File: src/rtl/sha1_wb_master.sv
// Wishbone classic initiator running one SHA1 job: engine reset, 16 message writes, OPS polling, 5 digest reads.
// Optional SHA1_WBM_ID_CHECK_EN: read and verify the peripheral ID register before any write is issued.
module sha1_wb_master #(
  parameter logic [31:0] BASE_ADDRESS = 32'h30000024,
  parameter int          ACK_TIMEOUT  = 16,
  parameter int          POLL_MAX     = 1024
) (
  input  logic         wb_clk_i,
  input  logic         reset,
  input  logic         start,
  input  logic [511:0] message_in,
  output logic         busy,
  output logic         done,
  output logic [159:0] digest,
  output logic         error,
  output logic [1:0]   error_code,
  output logic         wbm_cyc_o,
  output logic         wbm_stb_o,
  output logic         wbm_we_o,
  output logic [3:0]   wbm_sel_o,
  output logic [31:0]  wbm_adr_o,
  output logic [31:0]  wbm_dat_o,
  input  logic [31:0]  wbm_dat_i,
  input  logic         wbm_ack_i
);

  localparam logic [31:0] ADR_ID   = BASE_ADDRESS + 32'h4;
  localparam logic [31:0] ADR_OPS  = BASE_ADDRESS + 32'h8;
  localparam logic [31:0] ADR_MSG  = BASE_ADDRESS + 32'hC;
  localparam logic [31:0] ADR_DIG  = BASE_ADDRESS + 32'h10;
  localparam logic [31:0] ID_VALUE = 32'h53484131;
  localparam logic [31:0] EBUSY    = 32'hfffffff0;
  localparam int          TW       = $clog2(ACK_TIMEOUT + 1);
  localparam int          PW       = $clog2(POLL_MAX + 1);
  localparam logic [TW-1:0] TMO_LAST  = TW'(ACK_TIMEOUT - 1);
  localparam logic [PW-1:0] POLL_LAST = PW'(POLL_MAX - 1);

  typedef enum logic [2:0] {
    S_IDLE, S_ID_RD, S_RST_WR, S_MSG_WR, S_POLL_RD, S_DIG_RD, S_FIN, S_ERR
  } state_t;

  state_t             r_state;
  logic [15:0][31:0]  r_msg;
  logic [4:0][31:0]   r_digest;
  logic [3:0]         r_idx;
  logic [PW-1:0]      r_polls;
  logic [TW-1:0]      r_tmo;
  logic               r_stb;
  logic               r_we;
  logic [31:0]        r_adr;
  logic [31:0]        r_dat;
  logic               r_busy;
  logic               r_done;
  logic               r_error;
  logic [1:0]         r_code;

  logic [31:0]        w_adr;
  logic               w_we;
  logic [31:0]        w_dat;
  logic               w_ack;
  logic [1:0]         w_fail_code;

  assign w_ack = r_stb & wbm_ack_i;

  // Next transaction for the current state, launched after the mandatory idle cycle.
  always_comb begin
    w_adr = ADR_OPS;
    w_we  = 1'b0;
    w_dat = 32'h0;
    case (r_state)
      S_ID_RD:  w_adr = ADR_ID;
      S_RST_WR: begin w_we = 1'b1; w_dat = 32'h2; end
      S_MSG_WR: begin w_adr = ADR_MSG; w_we = 1'b1; w_dat = r_msg[r_idx]; end
      S_DIG_RD: w_adr = ADR_DIG;
      default: ;
    endcase
  end

  always_comb begin
    w_fail_code = 2'd0;
    if (w_ack) begin
      case (r_state)
        S_ID_RD:   if (wbm_dat_i != ID_VALUE) w_fail_code = 2'd2;
        S_POLL_RD: begin
          if (wbm_dat_i[2])                               w_fail_code = 2'd2;
          else if (!wbm_dat_i[3] && r_polls == POLL_LAST) w_fail_code = 2'd3;
        end
        S_DIG_RD:  if (wbm_dat_i == EBUSY) w_fail_code = 2'd2;
        default: ;
      endcase
    end else if (r_stb && r_tmo == TMO_LAST) begin
      w_fail_code = 2'd1;
    end
  end

  always_ff @(posedge wb_clk_i or posedge reset) begin
    if (reset) begin
      r_state  <= S_IDLE;
      r_msg    <= '0;
      r_digest <= '0;
      r_idx    <= '0;
      r_polls  <= '0;
      r_tmo    <= '0;
      r_stb    <= 1'b0;
      r_we     <= 1'b0;
      r_adr    <= 32'h0;
      r_dat    <= 32'h0;
      r_busy   <= 1'b0;
      r_done   <= 1'b0;
      r_error  <= 1'b0;
      r_code   <= 2'd0;
    end else begin
      r_done  <= 1'b0;
      r_error <= 1'b0;
      case (r_state)
        S_IDLE: begin
          if (start) begin
            r_msg    <= message_in;
            r_digest <= '0;
            r_code   <= 2'd0;
            r_busy   <= 1'b1;
            r_idx    <= '0;
            r_polls  <= '0;
            r_tmo    <= '0;
            r_stb    <= 1'b1;
`ifdef SHA1_WBM_ID_CHECK_EN
            r_state  <= S_ID_RD;
            r_adr    <= ADR_ID;
            r_we     <= 1'b0;
            r_dat    <= 32'h0;
`else
            r_state  <= S_RST_WR;
            r_adr    <= ADR_OPS;
            r_we     <= 1'b1;
            r_dat    <= 32'h2;
`endif
          end
        end
        S_FIN, S_ERR: r_state <= S_IDLE;
        default: begin
          if (w_fail_code != 2'd0) begin
            r_stb    <= 1'b0;
            r_busy   <= 1'b0;
            r_error  <= 1'b1;
            r_code   <= w_fail_code;
            r_digest <= '0;
            r_state  <= S_ERR;
          end else if (!r_stb) begin
            r_stb <= 1'b1;
            r_adr <= w_adr;
            r_we  <= w_we;
            r_dat <= w_dat;
            r_tmo <= '0;
          end else if (wbm_ack_i) begin
            r_stb <= 1'b0;
            case (r_state)
              S_ID_RD:  r_state <= S_RST_WR;
              S_RST_WR: begin r_state <= S_MSG_WR; r_idx <= '0; end
              S_MSG_WR: begin
                r_idx <= r_idx + 4'd1;
                if (r_idx == 4'd15) r_state <= S_POLL_RD;
              end
              S_POLL_RD: begin
                if (wbm_dat_i[3]) begin r_state <= S_DIG_RD; r_idx <= '0; end
                else r_polls <= r_polls + 1'b1;
              end
              S_DIG_RD: begin
                r_digest[r_idx[2:0]] <= wbm_dat_i;
                r_idx <= r_idx + 4'd1;
                if (r_idx == 4'd4) begin
                  r_state <= S_FIN;
                  r_done  <= 1'b1;
                  r_busy  <= 1'b0;
                end
              end
              default: ;
            endcase
          end else begin
            r_tmo <= r_tmo + 1'b1;
          end
        end
      endcase
    end
  end

  assign busy       = r_busy;
  assign done       = r_done;
  assign error      = r_error;
  assign error_code = r_code;
  assign digest     = r_digest;
  assign wbm_cyc_o  = r_stb;
  assign wbm_stb_o  = r_stb;
  assign wbm_we_o   = r_we;
  assign wbm_sel_o  = 4'hF;
  assign wbm_adr_o  = r_adr;
  assign wbm_dat_o  = r_dat;

endmodule
File: config.mk
export PLATFORM = asap7
export DESIGN_NAME = sha1_wb_master
export DESIGN_NICKNAME = d
export VERILOG_FILES = /design/src/rtl/sha1_wb_master.sv
export SDC_FILE = /design/constraint.sdc
export NUM_CORES = 2
export LEC_CHECK = 0
export ABC_AREA = 1
export ABC_CLOCK_PERIOD_IN_PS = 1820
export BUFFER_PORTS_ARGS = -buffer_cell BUFx2_ASAP7_75t_R
export CAP_MARGIN = 25
export CORE_MARGIN = 1.5
export CORE_UTILIZATION = 25
export CORNER = BC
export DETAILED_ROUTE_END_ITERATION = 7
export HOLD_SLACK_MARGIN = 6.0
export SETUP_SLACK_MARGIN = 50.0
export SYNTH_ARGS = -nofsm -noshare
export SYNTH_HDL_FRONTEND = slang
export SYNTH_SLANG_ARGS = --single-unit
File: constraint.sdc
# times in ps, capacitances in fF
create_clock -name wb_clk_i -period 1820 [get_ports wb_clk_i]
set_input_delay 364 -clock wb_clk_i [delete_from_list [all_inputs] [get_ports wb_clk_i]]
set_output_delay 364 -clock wb_clk_i [all_outputs]
set_load 0.5 [all_outputs]
# Word level (Yosys, flattened, before mapping)
# Cells that the tools add are included.
dict set report word_totals {
  regBits 766
  latchBits 0
  ramBits 0
  mem_bits_ro 0
  input_bits 548
  out_inout_bits 236
  word_cells 177
  mem_count 0
}
dict set report classes {
  n_addsub 3
  n_mul 0
  n_div 0
  n_lt_le_gt_ge 3
  eq_ne 22
  shift 0
  muxes 82
  n_bitwise 2
  n_reduce_logical 32
}
# op count
set op_table {}
lappend op_table {{$mux W160} 5}
lappend op_table {{$pmux W160 S2} 1}
lappend op_table {{$mux W32} 8}
lappend op_table {{$pmux W32 S2} 3}
lappend op_table {{$bwmux W160} 1}
lappend op_table {{$bmux W32 S4} 1}
lappend op_table {{$demux W32 S3} 1}
lappend op_table {{$mux W11} 6}
lappend op_table {{$eq A32 B32 Y1 const B} 1}
lappend op_table {{$ne A32 B31 Y1 const B} 1}
lappend op_table {{$pmux W11 S2} 1}
lappend op_table {{$mux W1} 21}
lappend op_table {{$mux W3} 7}
lappend op_table {{$reduce_and A7 Y1} 3}
lappend op_table {{$mux W4} 5}
lappend op_table {{$mux W5} 4}
lappend op_table {{$pmux W3 S5} 1}
lappend op_table {{$pmux W5 S3} 1}
lappend op_table {{$mux W2} 7}
lappend op_table {{$eq A3 B3 Y1 const B} 4}
lappend op_table {{$pmux W4 S3} 1}
lappend op_table {{$reduce_bool A3 Y1} 4}
lappend op_table {{$reduce_bool A4 Y1} 3}
lappend op_table {{$add A11 B1 Y11 const B} 1}
lappend op_table {{other kinds (37)} 53}

# Longest topological paths before layout
dict set report depth {
  depth_word 10
  mapped_depth 15
  depth_no_buf 13
}

# Least setup slack after synthesis
# OpenSTA, ideal clock, no wires.
dict set report synth_timing {
  path_kind {in2reg}
  start {input wbm_dat_i[2]}
  end {register r_digest, in the netlist digest[100]}
  setup_ps 15.4
  t_arrival_ps 588.0
  t_required_ps 1804.6
  slack_ps 1216.6
  stages 13
  path_buffers 1
  cell_sequence {NOR2x1 -> NAND2x1 -> NOR2x1 -> NAND2x1 -> OAI21x1 -> NAND2x1 -> OAI21x1 -> NAND2x2 -> NOR2x2 -> AOI21x1 -> BUFx4f -> NAND2x2 -> OAI21x1}
}
dict set report synth_via {
  elab_chain_cells 7
}
# item line_no
set synth_lines {}
lappend synth_lines {{start: declaration} 23} ;# input logic [31:0] wbm_dat_i,
lappend synth_lines {{$eq A32 B32 Y1 or $ne A32 B31 Y1 (tied branches)} {88, 83}}
lappend synth_lines {{$mux W2 (on tied branches)} {88, 83}}
lappend synth_lines {{$pmux W2 S3 *} 82} ;# case (r_state)
lappend synth_lines {{$mux W2 *} 81} ;# if (w_ack) begin
lappend synth_lines {{$reduce_bool A2 Y1 *} 141} ;# if (w_fail_code != 2'd0) begin
lappend synth_lines {{$reduce_bool A3 Y1 (no line) or $mux W160 (tied branches)} n/a}
lappend synth_lines {{$reduce_and A5 Y1 (no line) or $pmux W160 S2 (tied branches)} n/a}
lappend synth_lines {{end signal: indexed assignment} 168} ;# r_digest[r_idx[2:0]] <= wbm_dat_i;
lappend synth_lines {{end: declaration} 44} ;# logic [4:0][31:0] r_digest;
# Every way passes the cells marked *; elsewhere a longest branch is shown, timed or not.
# A chain may end at the register's enable or synchronous reset.

# Worst setup path after layout
dict set report layout_timing {
  start {input start}
  end {register r_msg[291] in the netlist's numbering}
}
dict set report layout_via {
  elab_chain_cells 1
}
# item line_no
set layout_lines {}
lappend layout_lines {{start: declaration} 10} ;# input logic start,
lappend layout_lines {{$reduce_and A2 Y1 (no line)} n/a}
lappend layout_lines {{end signal: assignment} 118} ;# r_msg <= message_in;
lappend layout_lines {{end: declaration} 43} ;# logic [15:0][31:0] r_msg;
# Every way passes these cells.

==> flow_metrics.py <==
metrics = {
    "run_status": {
        "violations": "slew limit",
        "status": "finished with violations",
    },
    "worst_setup_path": {
        "worst-r2r-setup-slack_ps": 1222,
        "cp_max_fo": 113,
        "worst-r2r-cell-count": 8,
        "cp-end-kind": "flop",
        "path_cells": "BUFx2 > NAND2x2 > BUFx6f > BUFx3 > BUFx6f > BUFx3 > OA21x2",
        "r2r-end": "r_msg[291]",
        "path_class": "input port to flop",
        "cp-start-kind": "input port",
        "reg2reg_from": "r_state[0]",
        "crit_required_ps": 1876,
        "slowest_stage": "BUFx3",
        "critPathMaxStageDelay_ps": 71,
        "cp.arrival_ps": 883,
    },
    "drt": {
        "first_pass_iters": 4,
        "drcViolationCount": 0,
        "via_per_inst": 7.64,
        "via_count": 40600,
        "routed_wl_um": 18900,
        "wire_per_inst_um": 3.56,
        "ant_nets": 0,
        "drt_iter0_markers": 1035,
    },
    "floorplanning": {
        "die_w_um": 49.8,
        "rows": 172,
        "core_area_um2": 2170,
        "die_area_um2": 2480,
        "ioPinCount": 784,
        "floorplan.initialDensity_pct": 25.2,
        "fp.dieH_um": 49.8,
    },
    "synth": {
        "synth_most_common_cell": "DFFASRHQNx1",
        "ys_seq_area_share_pct": 51.1,
        "synth_ff_type": "DFFASRHQNx1",
        "synth-compound-area-share_pct": 27.9,
        "synth_comb_area_leader": "compound AO/OA/AOI/OAI gates",
        "synth_fa_ha_area_share_pct": 0,
        "synth_warnings": 1,
        "syn_area_um2": 548,
        "yosysTopAreaCell": "DFFASRHQNx1",
        "async_flop_share_pct": 100,
        "yosys_register_bits": 738,
        "synth-xor-area-share_pct": 0.176,
        "synth_top_cells_by_count": "738 x DFFASRHQNx1, 493 x OA21x2, 490 x NAND2x1",
        "synthSimpleGateAreaFrac_pct": 14.0,
        "syn_avg_cell_area_um2": 0.155,
        "synthTopCellsByArea": "DFFASRHQNx1 51%, OA21x2 9.2%, NAND2x1 7.8%",
        "ys_types": 38,
        "syn-instance-count": 3540,
        "synth.top_cell.area_share_pct": 51.1,
    },
    "sta": {
        "fin_ws_ps": 993,
        "fmax_mhz": 1210,
        "relSlewSlack_pct": -7.30,
        "rsz0062_at_grt": "no",
        "hold_violations": 0,
        "tns_ps": 0,
        "period_share_pct": 45.4,
        "drv_slew": 19,
        "clock_skew_ps": 9.22,
        "finalSetupViolCount": 0,
        "finalCriticalPeriod_ps": 827,
        "tightestPinTransition_ps": 343,
    },
    "job": {
        "drv.max_cap_violation_count": 0,
    },
    "final_layout": {
        "multi_input_area_um2": 230,
        "drive_gt1_share_pct": 33.5,
        "fin_nets": 5403,
        "finish.utilization_pct": 30.4,
        "syn_to_final_growth_pct": 20.3,
        "ff_latch_area_um2": 280,
        "final.fill_count": 9637,
        "num_antenna_cells": 0,
        "final_cell_count_no_fill": 5321,
    },
    "global_route": {
        "grt_pass1_wl_um": 25900,
        "grt_pass1_vias": 34500,
        "grt.total_usage_pct": 8.79,
        "grt_max_degree": 116,
        "grt_overflow": 0,
    },
    "cts": {
        "cts.htree.levels": 2,
        "insertion_delay_ps": 79,
        "cts_made_buffers": 44,
        "clk_path_buf_depth": 3,
        "clock-root-buffer": "BUFx16f",
        "clk_pin_slew_worst_paths_ps": 12,
        "cts-resized-gates": 0,
        "post-cts-setup-buffer-count": 0,
        "clock-sinks": 738,
        "cts_tree": "built",
        "cts_hold_buf": 0,
    },
    "placement": {
        "portBuffers": 753,
        "hpwlAfterDp_um": 14300,
        "dp.cells": 5238,
        "dpl_worst_slack_ps": 948,
        "place_congestion": 0.570,
    },
    "pwr": {
        "vdd.ir_drop.worst_uv": 2010,
        "power_leakage_nw": 315,
        "power_density_nw_per_um2": 4940,
    },
    "hold_path": {
        "hold_path_end": "wbm_adr_o[28]",
        "hp-class": "flop to flop",
        "worstHoldStart": "wbm_adr_o[28]",
        "whs_path_depth": 1,
    },
}
layout by cell type (no fill, tap or decap), types with 10 or more instances in the layout:
cell and instances:
BUFx2 757, TIEHIx1 742, DFFASRHQNx1 738, OA21x2 493
NAND2x1 489, INVx1 345, OAI21x1 341, AO21x1 162
AND3x1 106, OAI22x1 100, NOR2x1 86, OA22x2 86
AND2x2 65, BUFx24 40, OA221x2 37, NOR3x1 32
BUFx3 30, AO221x1 29, NAND2x2 27, OA211x2 26
TIELOx1 26, AOI21x1 24, BUFx6f 15, AO22x1 12
BUFx16f 10
metrics by stage:
step / hold WS (ps) / cell area (um^2) / total power [mW]
6_report: 39.1 / 659 / 3.26
5_1_grt: 39.9 / 659 / 3.37
3_3_place_gp: 37.5 / 632 / 2.64
3_5_place_dp: 38.4 / 633 / 2.66
2_1_floorplan: 36.0 / 581 / 2.35
4_1_cts: 39.0 / 659 / 3.27
worst max-delay path by stage:
| stage | end | startpoint | slack [ps] | cells after the start |
|---|---|---|---|---|
| after floorplan | busy | reset | 744 | 1 |
| after global placement | r_msg[402] | start | 961 | 7 |
| after detailed placement | r_msg[458] | start | 948 | 7 |
| after CTS | r_msg[458] | start | 1033 | 7 |
| after global routing | r_msg[291] | start | 999 | 7 |
| final | r_msg[291] | start | 993 | 7 |
worst max-delay path, delay by kind of cell:
kind	cells	cell delay (ps)
buf+inv	5	264
simple gates	1	65
compound gates	1	33
logic make-up (layout without fill, tap and decap cells):
group,count (synthesis),count (layout)
buffers and inverters,654,1238
AOI/OAI and AO/OA,1318,1318
DFF,738,738
xor gates and xnor gates,6,6
and+or+nand+nor,822,822
other,2,768
layer usage:
metal	vias up	GRT usage, %	part of all wire, %	routed length, um
M6	0	0	0.016	3
M5	4	2.32	4.2	798
M7	-	0	0	0
M2	23500	20.6	38	7120
M1	13700	-	-	-
M3	2979	15.9	44	8250
M4	428	4.56	15	2750
flip-flops by register name (all words and copies together), names as in the netlist:
name	cells
r_msg	512
digest	160
wbm_dat_o	32
r_polls	11
r_tmo	5
r_idx	4
wbm_adr_o	4
r_state	3
error_code	2
busy	1
done	1
error	1
wbm_cyc_o	1
wbm_we_o	1
final cells by class:
| cell class | count | share of cell area [%] |
|---|---|---|
| tap | 431 | 1.91 |
| multi-input combinational | 2146 | 34.9 |
| timing repair buffer | 804 | 9.33 |
| clock buffer | 60 | 3.27 |
| inverter | 353 | 2.38 |
| clock inverter | 21 | 0.652 |
| tie | 768 | 5.09 |
| sequential | 738 | 42.4 |
report_power, final:
group / switching, mW / internal, mW
clock: 0.250 / 0.364
sequential: 0.173 / 0.978
combinational: 0.823 / 0.668
Power figures use the tool's default switching activity.
